`src/rtl/modstick_pkg.sv`:
```
// modstick_pkg: shared definitions for the modstick register bank.
//   - register address constants for the 16-bit register bus
//   - ID register value ("MS")
//   - bus handshake FSM state encoding
package modstick_pkg;

    localparam logic [15:0] ADDR_ID        = 16'h0000;
    localparam logic [15:0] ADDR_LEDS      = 16'h0001;
    localparam logic [15:0] ADDR_DUTY      = 16'h0002;
    localparam logic [15:0] ADDR_FERR      = 16'h0003;
    localparam logic [15:0] ADDR_REQS      = 16'h0004;
    localparam logic [15:0] ADDR_UPTIME_LO = 16'h0005;
    localparam logic [15:0] ADDR_UPTIME_HI = 16'h0006;
    localparam logic [15:0] ADDR_SCRATCH   = 16'h0010;

    localparam logic [15:0] ID_VALUE       = 16'h4D53;

    typedef enum logic [1:0] {
        ST_IDLE = 2'd0,
        ST_ACK  = 2'd1,
        ST_WAIT = 2'd2
    } bus_state_e;

endpackage

```
`src/rtl/modstick_pwm.sv`:
```
// modstick_pwm: 8-bit free-running PWM generator.
// The active duty is reloaded only when the counter wraps 255->0, so a duty
// change never produces a runt pulse in the middle of a period.
// Ports:
//   clk   in  1 : system clock
//   reset in  1 : synchronous reset, active low
//   duty  in  8 : requested duty (high cycles per 256)
//   out   out 1 : registered PWM output, high while cnt < active duty
module modstick_pwm (
    input  logic       clk,
    input  logic       reset,
    input  logic [7:0] duty,
    output logic       out
);

    logic [7:0] cnt_r;
    logic [7:0] duty_act_r;
    logic       out_r;
    logic [7:0] cnt_nxt_s;
    logic [7:0] duty_nxt_s;

    // Next counter value and the duty that will be active alongside it.
    always_comb begin
        cnt_nxt_s  = cnt_r + 8'd1;
        duty_nxt_s = duty_act_r;
        if (cnt_r == 8'hFF) begin
            duty_nxt_s = duty;
        end else begin
            duty_nxt_s = duty_act_r;
        end
    end

    // Counter, active duty and output register; out_r tracks (cnt_r < duty_act_r).
    always_ff @(posedge clk) begin
        if (!reset) begin
            cnt_r      <= 8'd0;
            duty_act_r <= 8'd0;
            out_r      <= 1'b0;
        end else begin
            cnt_r      <= cnt_nxt_s;
            duty_act_r <= duty_nxt_s;
            out_r      <= (cnt_nxt_s < duty_nxt_s);
        end
    end

    assign out = out_r;

endmodule

```
`src/rtl/modstick_regs.sv`:
```
// modstick_regs: register-bank slave behind the Modbus RTU framer.
// Decodes single-register reads/writes into ID, LED control, PWM duty,
// frame-error and request counters, a 32-bit ms uptime counter (with a
// high-half shadow latched on low-half reads) and NScratch scratch registers.
// Optional feature macro: MODSTICK_REGS_WDOG_EN (ms watchdog that clears
// LEDS and DUTY when no write arrives within WdogMs).
// Ports:
//   clk       in  1  : system clock
//   reset     in  1  : synchronous reset, active low
//   valid     in  1  : request pending, held until ack
//   iswrite   in  1  : 1 = write, 0 = read
//   addr      in  16 : register address
//   wdata     in  16 : write data
//   rdata     out 16 : read data, valid with ack, held until next ack
//   ack       out 1  : one-cycle completion pulse
//   frame_err in  1  : one-cycle pulse per bad frame
//   leds      out 5  : LED register
//   sig1      out 1  : PWM output
//   sig2      out 1  : heartbeat (uptime bit 9)
module modstick_regs
    import modstick_pkg::*;
#(
    parameter int ClkHz    = 12000000,
    parameter int NScratch = 4,
    parameter int WdogMs   = 1000
) (
    input  logic        clk,
    input  logic        reset,
    input  logic        valid,
    input  logic        iswrite,
    input  logic [15:0] addr,
    input  logic [15:0] wdata,
    output logic [15:0] rdata,
    output logic        ack,
    input  logic        frame_err,
    output logic [4:0]  leds,
    output logic        sig1,
    output logic        sig2
);

    localparam int PreDiv = ((ClkHz / 1000) < 1) ? 1 : (ClkHz / 1000);
    localparam int PreW   = (PreDiv > 1) ? $clog2(PreDiv) : 1;
    localparam logic [PreW-1:0] PreMax = PreW'(PreDiv - 1);
    localparam int SIdxW  = (NScratch > 1) ? $clog2(NScratch) : 1;

    if ((NScratch < 1) || (NScratch > 16) || (WdogMs < 1)) begin : g_param_check
        $error("modstick_regs: NScratch must be 1..16 and WdogMs >= 1");
    end

    bus_state_e        state_r;
    bus_state_e        state_nxt_s;
    logic              access_s;
    logic              wr_s;
    logic              rd_s;

    logic [PreW-1:0]   pre_r;
    logic              tick_s;
    logic [31:0]       uptime_r;
    logic [15:0]       shadow_r;
    logic [15:0]       reqs_r;
    logic [15:0]       ferr_r;
    logic [4:0]        leds_r;
    logic [7:0]        duty_r;
    logic [15:0]       scratch_r [NScratch];

    logic [15:0]       scr_off_s;
    logic [SIdxW-1:0]  scr_idx_s;
    logic              scr_hit_s;
    logic [15:0]       rd_mux_s;
    logic [15:0]       rdata_r;
    logic              ack_r;
    logic              wdog_fire_s;

    // Bus handshake: one access per valid, then wait for the master to drop it.
    always_comb begin
        state_nxt_s = state_r;
        access_s    = 1'b0;
        case (state_r)
            ST_IDLE: begin
                if (valid) begin
                    access_s    = 1'b1;
                    state_nxt_s = ST_ACK;
                end else begin
                    state_nxt_s = ST_IDLE;
                end
            end
            ST_ACK: begin
                state_nxt_s = ST_WAIT;
            end
            ST_WAIT: begin
                if (!valid) begin
                    state_nxt_s = ST_IDLE;
                end else begin
                    state_nxt_s = ST_WAIT;
                end
            end
            default: begin
                state_nxt_s = ST_IDLE;
            end
        endcase
    end

    assign wr_s = access_s & iswrite;
    assign rd_s = access_s & ~iswrite;

    // FSM state register.
    always_ff @(posedge clk) begin
        if (!reset) begin
            state_r <= ST_IDLE;
        end else begin
            state_r <= state_nxt_s;
        end
    end

    // Scratch window decode.
    always_comb begin
        scr_off_s = addr - ADDR_SCRATCH;
        scr_idx_s = scr_off_s[SIdxW-1:0];
        scr_hit_s = (addr >= ADDR_SCRATCH) && (scr_off_s < 16'(NScratch));
    end

    // Read mux over the current (pre-edge) register values.
    always_comb begin
        rd_mux_s = 16'h0000;
        case (addr)
            ADDR_ID:        rd_mux_s = ID_VALUE;
            ADDR_LEDS:      rd_mux_s = {11'h000, leds_r};
            ADDR_DUTY:      rd_mux_s = {8'h00, duty_r};
            ADDR_FERR:      rd_mux_s = ferr_r;
            ADDR_REQS:      rd_mux_s = reqs_r;
            ADDR_UPTIME_LO: rd_mux_s = uptime_r[15:0];
            ADDR_UPTIME_HI: rd_mux_s = shadow_r;
            default: begin
                if (scr_hit_s) begin
                    rd_mux_s = scratch_r[scr_idx_s];
                end else begin
                    rd_mux_s = 16'h0000;
                end
            end
        endcase
    end

    // Registered bus response: ack pulse and read data held until next access.
    always_ff @(posedge clk) begin
        if (!reset) begin
            ack_r   <= 1'b0;
            rdata_r <= 16'h0000;
        end else begin
            ack_r <= access_s;
            if (access_s) begin
                rdata_r <= rd_mux_s;
            end
        end
    end

    // Millisecond prescaler.
    always_ff @(posedge clk) begin
        if (!reset) begin
            pre_r <= '0;
        end else if (tick_s) begin
            pre_r <= '0;
        end else begin
            pre_r <= pre_r + PreW'(1);
        end
    end

    assign tick_s = (pre_r == PreMax);

    // Uptime counter and the high-half shadow captured on low-half reads.
    always_ff @(posedge clk) begin
        if (!reset) begin
            uptime_r <= 32'd0;
            shadow_r <= 16'h0000;
        end else begin
            if (tick_s) begin
                uptime_r <= uptime_r + 32'd1;
            end
            if (rd_s && (addr == ADDR_UPTIME_LO)) begin
                shadow_r <= uptime_r[31:16];
            end
        end
    end

    // Request and frame-error counters; a clear racing a frame error leaves 1.
    always_ff @(posedge clk) begin
        if (!reset) begin
            reqs_r <= 16'h0000;
            ferr_r <= 16'h0000;
        end else begin
            if (access_s) begin
                reqs_r <= reqs_r + 16'd1;
            end
            if (wr_s && (addr == ADDR_FERR)) begin
                ferr_r <= {15'd0, frame_err};
            end else if (frame_err && (ferr_r != 16'hFFFF)) begin
                ferr_r <= ferr_r + 16'd1;
            end
        end
    end

`ifdef MODSTICK_REGS_WDOG_EN
    logic [31:0] wdog_r;
    logic        wdog_restart_s;

    assign wdog_restart_s = wr_s | (rd_s && (addr == ADDR_REQS));
    // Fires once on the tick that reaches WdogMs; the counter then parks there.
    assign wdog_fire_s    = tick_s && !wdog_restart_s && (wdog_r == 32'(WdogMs - 1));

    // Watchdog ms counter, saturating at WdogMs until the next restart.
    always_ff @(posedge clk) begin
        if (!reset) begin
            wdog_r <= 32'd0;
        end else if (wdog_restart_s) begin
            wdog_r <= 32'd0;
        end else if (tick_s && (wdog_r < 32'(WdogMs))) begin
            wdog_r <= wdog_r + 32'd1;
        end
    end
`else
    assign wdog_fire_s = 1'b0;
`endif

    // Writable control registers: LEDS and DUTY.
    always_ff @(posedge clk) begin
        if (!reset) begin
            leds_r <= 5'd0;
            duty_r <= 8'd0;
        end else begin
            if (wr_s && (addr == ADDR_LEDS)) begin
                leds_r <= wdata[4:0];
            end else if (wdog_fire_s) begin
                leds_r <= 5'd0;
            end
            if (wr_s && (addr == ADDR_DUTY)) begin
                duty_r <= wdata[7:0];
            end else if (wdog_fire_s) begin
                duty_r <= 8'd0;
            end
        end
    end

    // Scratch registers.
    always_ff @(posedge clk) begin
        if (!reset) begin
            for (int i = 0; i < NScratch; i++) begin
                scratch_r[i] <= 16'h0000;
            end
        end else begin
            for (int i = 0; i < NScratch; i++) begin
                if (wr_s && scr_hit_s && (scr_idx_s == SIdxW'(i))) begin
                    scratch_r[i] <= wdata;
                end
            end
        end
    end

    modstick_pwm u_pwm (
        .clk   (clk),
        .reset (reset),
        .duty  (duty_r),
        .out   (sig1)
    );

    assign rdata = rdata_r;
    assign ack   = ack_r;
    assign leds  = leds_r;
    assign sig2  = uptime_r[9];

endmodule

```
`config.mk`:
```
export PLATFORM = asap7
export DESIGN_NAME = modstick_regs
export DESIGN_NICKNAME = d
export VERILOG_FILES = /design/src/rtl/modstick_pkg.sv /design/src/rtl/modstick_pwm.sv /design/src/rtl/modstick_regs.sv
export SDC_FILE = /design/constraint.sdc
export NUM_CORES = 1
export LEC_CHECK = 0
export BUFFER_PORTS_ARGS = -buffer_cell BUFx4_ASAP7_75t_R
export CORE_MARGIN = 1.2
export CORE_UTILIZATION = 50
export CORNER = WC
export DETAILED_ROUTE_END_ITERATION = 6
export GPL_TIMING_DRIVEN = 0
export PLACE_DENSITY = 0.66
export SLEW_MARGIN = 20
export SYNTH_ARGS = -nofsm -noshare
export SYNTH_HDL_FRONTEND = slang
export SYNTH_SLANG_ARGS = --single-unit
export TNS_END_PERCENT = 100
```
`constraint.sdc`:
```
# times in ps, capacitances in fF
create_clock -name clk -period 630 [get_ports clk]
set_input_delay 126 -clock clk [delete_from_list [all_inputs] [get_ports clk]]
set_output_delay 126 -clock clk [all_outputs]
set_load 5 [all_outputs]
```
==> qor.txt, run 1 <==
vias in the first global route - 9842
syn nets - 1213
Die Ht - 19.7 um
Total GRT Usage - 11.0%
Syn Area/Cell - 0.128 sq um
CTS tree - built
period utilization - 91.5%
Max Root-Sink Buffers - 3
M3 WL - 1710 um
FF+latch count, synth - 207
power after layout - 628 uW
post-layout minimum cycle time - 576 ps
total of max-cap violations - 0
Clock Latency Late Sink - 144 ps
Worst-Margin Slew - 155 ps
wire length of the first global-routing pass - 5400 um
critical path arrival - 709 ps
Power per Cell Area - 3760 mW/mm^2
hpwl dp - 2680 um
drt drc - 0
total CTS buffers - 27
diode count - 0
Clock transition at path regs - 23 ps
DR WL/cell - 2.55 um
Synth Warn # - 1
vias per cell - 7.74
setup TNS - 0 ps
sequential element share of the synthesized area - 40.2%
drt initial violations - 250
Post-CTS Setup Repair Bufs - 0
htree depth - 1
Post-Syn Area - 150 sq um
Total Wirelength - 3600 um
Area Growth Syn to Fin - 11.0%
Synth top area share - 40.2%
CTS sink count - 207
FP Rows - 63
Nets - 1302
Setup crit start kind - flip-flop
die area - 390 sq um
final hold vios - 0
Post-CTS Hold Fix Bufs - 0
HP Class - primary input to flip-flop
die span in x - 19.7 um
Yosys top cell by area - DFFHQNx1
DR top layer - M5
CP endpoint kind - flip-flop
Final ANT Viol Nets - 0
largest net degree at the start of global routing - 13
DR WL M4 - 366 um
synth top area cells - DFFHQNx1, OAI21x1, OR3x1, OA211x2, NAND2x1
Post-Synthesis Cells - 1176
Netlist cell types - 40
CORE AREA - 294 sq um
final setup skew - 11.6 ps
Post-Layout Inst Area - 167 sq um
RD Place Congestion - 0.607
I/O pin cnt - 61
Root Buffer - BUFx4
Setup Crit Path Kind - flip-flop to flip-flop
CP Max Fanout - 10
final count of pins violating max slew - 0
ratio of cells with drive above 1 in the final layout - 34.7%
Worst slew margin - 51.5%
fmax - 1740 MHz
drt pass-1 iters - 4
vias - 10900
I/O Buffers - 60
status - finished, final reports clean
Leak - 2.29 uW
final number of setup-violating endpoints - 0
main flop type after synthesis - DFFHQNx1
gr ovfl total - 0
post-CTS resize count - 0
required time of the critical path - 763 ps
RSZ-0062 raised after global routing - false
Initial Util - 51.1%
Peak VDD IR - 1.62 mV
asr flop ratio synth - 0%
area of placed instances - 160 sq um
DRT M2 WL - 1450 um
-- path summary, 6_finish.rpt --
path / start / to / slack [ps] / cells past startpoint
worst max-delay path: pre_r[0] / uptime_r[26] / 54 / 8
worst min-delay path: wdata[10] / scratch_r[1][10] / 29 / 2
worst max register to register: pre_r[0] / uptime_r[26] / 54 / 8
worst min register to register: ferr_r[15] / ferr_r[15] / 84 / 1
-- layer usage --
metal  global-route usage (%)  vias to the layer above
M1                          -                     4225
M5                       1.82                        0
M6                          0                        0
M4                       2.67                       73
M3                       22.0                      606
M2                       26.8                     6016
M7                          0                        -
-- cells by family after synthesis --
logic type,after synthesis,synth area share (%)
simple gates,425,25.6
compound gates,297,22.7
buf+inv,219,8.56
flops,207,40.2
xor+xnor,27,2.89
fa+ha+maj,1,0.0873
-- sequential cells by signal (all words and copies together), names as in the netlist --
| name | cells |
|---|---|
| shadow_r | 16 |
| scratch_r | 64 |
| uptime_r | 32 |
| u_pwm.out | 1 |
| reqs_r | 16 |
| state_r | 2 |
| pre_r | 14 |
| u_pwm.cnt_r | 8 |
| ferr_r | 16 |
| ack | 1 |
| rdata | 16 |
| leds | 5 |
| u_pwm.duty_act_r | 8 |
| duty_r | 8 |
-- synthesized netlist by cell type, drive strengths merged, types with 5 or more instances --
cell	n
XNOR2	14
AND4	7
INV	112
NAND2	94
OA21	27
XOR2	13
OA22	5
AOI211	6
AND2	38
OAI22	8
OR4	29
OAI21	85
DFFHQN	207
OR3	99
NOR2	21
AOI21	9
OR2	44
OR5	13
AO21	62
OA211	74
AND3	78
BUF	107
-- layout make-up --
class	count	area, sq um
Multi-Input combinational cell	750	77.1
Sequential cell	207	60.4
Fill cell	1625	127
Inverter	112	4.90
Buffer	107	7.96
Clock buffer	49	6.72
Timing Repair Buffer	60	6.12
Tap cell	126	3.67
-- placed cells by master (no fill, tap or decap), drive strengths merged, types with 3 or more instances in the layout --
master / Yosys / routed
DFFHQN: 207 / 207
OR4: 29 / 29
XOR2: 13 / 13
OA222: 4 / 4
AOI211: 6 / 6
OR5: 13 / 13
NAND2: 94 / 94
AO221: 3 / 3
BUF: 107 / 216
OR3: 99 / 99
AND4: 7 / 7
XNOR2: 14 / 14
AO21: 62 / 62
OR2: 44 / 44
OAI21: 85 / 85
AOI21: 9 / 9
INV: 112 / 112
OAI22: 8 / 8
AND2: 38 / 38
OA211: 74 / 74
NOR2: 21 / 21
AND3: 78 / 78
OA21: 27 / 27
AO32: 4 / 4
AOI221: 4 / 4
OA22: 5 / 5
-- stage by stage --
stage	cells	utilization (%)	hold WS [ps]	worst slack [ps]
finish	1411	56.8	29.4	53.7
global route	1411	56.8	18.6	42.6
CTS	1411	56.8	25.9	54.1
detailed placement	1362	54.5	84.2	-38.4
global placement	1362	54.5	83.3	-39.7
floorplan	1176	-	79.9	41.7
-- worst max-delay path, cell delays in order (launching register included) --
cell and delay [ps]:
DFFHQNx1 103, OR5x1 78, BUFx6f 38, OR4x1 58, OR5x1 72, BUFx6f 37
OR4x2 84, OR4x1 64, AND3x2 30
-- power by group --
group | total, uW | switching [uW] | internal (uW)
clock | 261 | 110 | 151
combinational | 51.8 | 28.3 | 21.8
sequential | 315 | 3.26 | 311
Note: power is estimated with default switching activity, not from simulation.
==> run 2: changes to the inputs <==
--- a/config.mk
+++ b/config.mk
@@ -11,7 +11,7 @@
 export CORNER = WC
 export DETAILED_ROUTE_END_ITERATION = 6
 export GPL_TIMING_DRIVEN = 0
-export PLACE_DENSITY = 0.66
+export PLACE_DENSITY = 0.68
 export SLEW_MARGIN = 20
 export SYNTH_ARGS = -nofsm -noshare
 export SYNTH_HDL_FRONTEND = slang
==> run 2 against run 1 <==
  * Critical endpoint unchanged
  * Routed wire length decreased by 1.8%
  * Maximum frequency increased by 0.64%
  * Clock skew increased by 0.081 ps
  * Utilization fell by 0.34 points
  * Sequential power about the same
  * Count of clock-buffer cells in the layout down 8
==> qor.txt, run 2 (synthesis results as in run 1) <==
status - finished, final reports clean
ratio of cells with drive above 1 in the final layout - 34.4% (-0.36 points)
fin util - 56.4% (-0.34 points)
GRT Max-Usage Layer - M2
setup TNS - 0 ps (unchanged)
vias in the first global route - 9607 (-2.4%)
vias - 11000 (+0.58%)
CTS sink count - 207 (unchanged)
Reg2Reg Setup Slack - 57 ps (+4 ps)
M3 Usage GRT - 21.2% (-0.72 points)
sequential power share - 52.4% (+2.3 points)
post-layout minimum cycle time - 573 ps (-3.69 ps)
CTS tree - built
Clock transition at path regs - 24 ps (about the same)
largest registers - scratch_r (64), uptime_r (32)
Critical Path, Cell by Cell - OR5x1 > BUFx6f > OR4x1 > OR5x1 > BUFx6f > OR4x2 > OR4x1 > AND3x2
Place WS - -43.2 ps (-4.75 ps)
drt pass-1 iters - 4 (unchanged)
largest net degree at the start of global routing - 13 (unchanged)
Total GRT Usage - 10.7% (-0.25 points)
Max Root-Sink Buffers - 3 (unchanged)
htree depth - 1 (unchanged)
GRT M4 Usage - 3.09% (+0.41 points)
I/O pin cnt - 61 (unchanged)
CP max stage delay - 104 ps (about the same)
switch share - 23.0% (+0.33 points)
Worst-Margin Slew - 163 ps (+7.64 ps)
I/O Buffers - 60 (unchanged)
period utilization - 90.9% (-0.59 points)
HP Class - primary input to flip-flop
Initial Util - 51.1% (unchanged)
DR WL/cell - 2.52 um (-1.3%)
Power per Cell Area - 3620 mW/mm^2 (-3.7%)
Leak - 2.27 uW (-0.80%)
Largest register FFs - 64 (unchanged)
FILL cells - 1609 (-0.98%)
Die Ht - 19.7 um (unchanged)
die span in x - 19.7 um (unchanged)
CP endpoint kind - flip-flop
final hold vios - 0 (unchanged)
total CTS buffers - 27 (unchanged)
CP Max Fanout - 10 (unchanged)
final number of setup-violating endpoints - 0 (unchanged)
Final ANT Viol Nets - 0 (unchanged)
required time of the critical path - 767 ps (+4 ps)
sw power - 138 uW (-2.9%)
Total Wirelength - 3540 um (-1.8%)
RD Place Congestion - 0.599 (-1.4%)
total of max-cap violations - 0 (unchanged)
Setup crit start kind - flip-flop
final count of pins violating max slew - 0 (unchanged)
final setup skew - 11.6 ps (+0.0805 ps)
internal power consumption - 461 uW (-4.7%)
commonest cells after routing, fill and taps aside - DFFHQNx1, BUFx2, INVx1, OR3x1, NAND2x1
diode count - 0 (unchanged)
setup ws final - 57.4 ps (+3.69 ps)
Area Growth Syn to Fin - 10.3%
Root Buffer - BUFx4
Critical-path top delay cell - DFFHQNx1
largest reg by FF count - scratch_r
Post-Layout Cell Count - 1404 (-0.50%)
Peak VDD IR - 1.67 mV (+2.9%)
vias per cell - 7.82 (+1.1%)
fmax - 1750 MHz (+0.64%)
M2 GRT Util - 26.0% (-0.81 points)
wire length of the first global-routing pass - 5240 um (-3.0%)
gr ovfl total - 0 (unchanged)
Nets - 1302 (unchanged)
post-CTS resize count - 0 (unchanged)
power share of the combinational group - 8.6% (+0.4 points)
Post-CTS Setup Repair Bufs - 0 (unchanged)
commonest non-fill, non-tap cell in the layout - DFFHQNx1
drt initial violations - 281 (+12%)
Worst slew margin - 49.2% (-2.4 points)
Post-CTS Hold Fix Bufs - 0 (unchanged)
power after layout - 601 uW (-4.3%)
Setup Crit Path Kind - flip-flop to flip-flop
Placed Instances - 1362 (unchanged)
FP Rows - 63 (unchanged)
critical path arrival - 710 ps (about the same)
drt drc - 0 (unchanged)
Clock Latency Late Sink - 145 ps (about the same)
hpwl dp - 2630 um (-1.9%)
Clock Power Share - 39.0% (-2.6 points)
CORE AREA - 294 sq um (unchanged)
RSZ-0062 raised after global routing - false
die area - 390 sq um (unchanged)
## run 2: cell count changes in the layout (fill, tap and decap cells not counted), sizes merged
| cell | previous run | this run |
|---|---|---|
| BUF | 216 | 208 |
| INV | 112 | 113 |
## run 2: cell type report
class	instances	area [sq um]	share of cell area [%]
plain buffers	107	7.96	4.80
inverters	112	4.90	2.95
flip-flops and latches	207	60.4	36.4
clock buffers	41	5.66	3.41
multi-input cells	750	77.1	46.5
clock inverters	1	0.0729	0.0440
repair buffers	60	6.12	3.69
well taps	126	3.67	2.22
## run 2: per-stage QoR
step                cell area [sq um]  hold slack [ps]
floorplan                         150             79.9
global placement                  160             82.8
CTS                               166             26.6
detailed placement                160             84.0
global route                      166             18.9
finish                            166             28.3
## run 2: worst max-delay path: cells and delay by family (launching register included)
kind,cells,cell delay (ps)
flops,1,104
simple gates,6,385
buf+inv,2,74
## run 2: power groups by stage
| stage | clock (uW) | combinational [uW] | sequential, uW |
|---|---|---|---|
| after global routing | 247 | 53.5 | 315 |
| after detailed placement | 0 | 51.4 | 325 |
| after floorplan | 0 | 35.6 | 324 |
| after CTS | 235 | 51.5 | 315 |
| after global placement | 0 | 51.3 | 325 |
| final | 234 | 51.7 | 315 |
## run 2: final timing paths
| path | start | end | cells after the start |
|---|---|---|---|
| worst max-delay path | pre_r[0] | uptime_r[26] | 8 |
| worst max register to register | pre_r[0] | uptime_r[26] | 8 |
| worst min register to register | ferr_r[15] | ferr_r[15] | 1 |
| worst min-delay path | wdata[8] | scratch_r[0][8] | 2 |
## run 2: metal layers
metal | wire [um] | up-vias | share of wire (%)
M7 | 0 | - | 0
M6 | 0 | 0 | 0
M5 | 79 | 0 | 2.2
M4 | 389 | 69 | 11
M3 | 1650 | 655 | 47
M2 | 1410 | 6041 | 40
M1 | - | 4218 | -
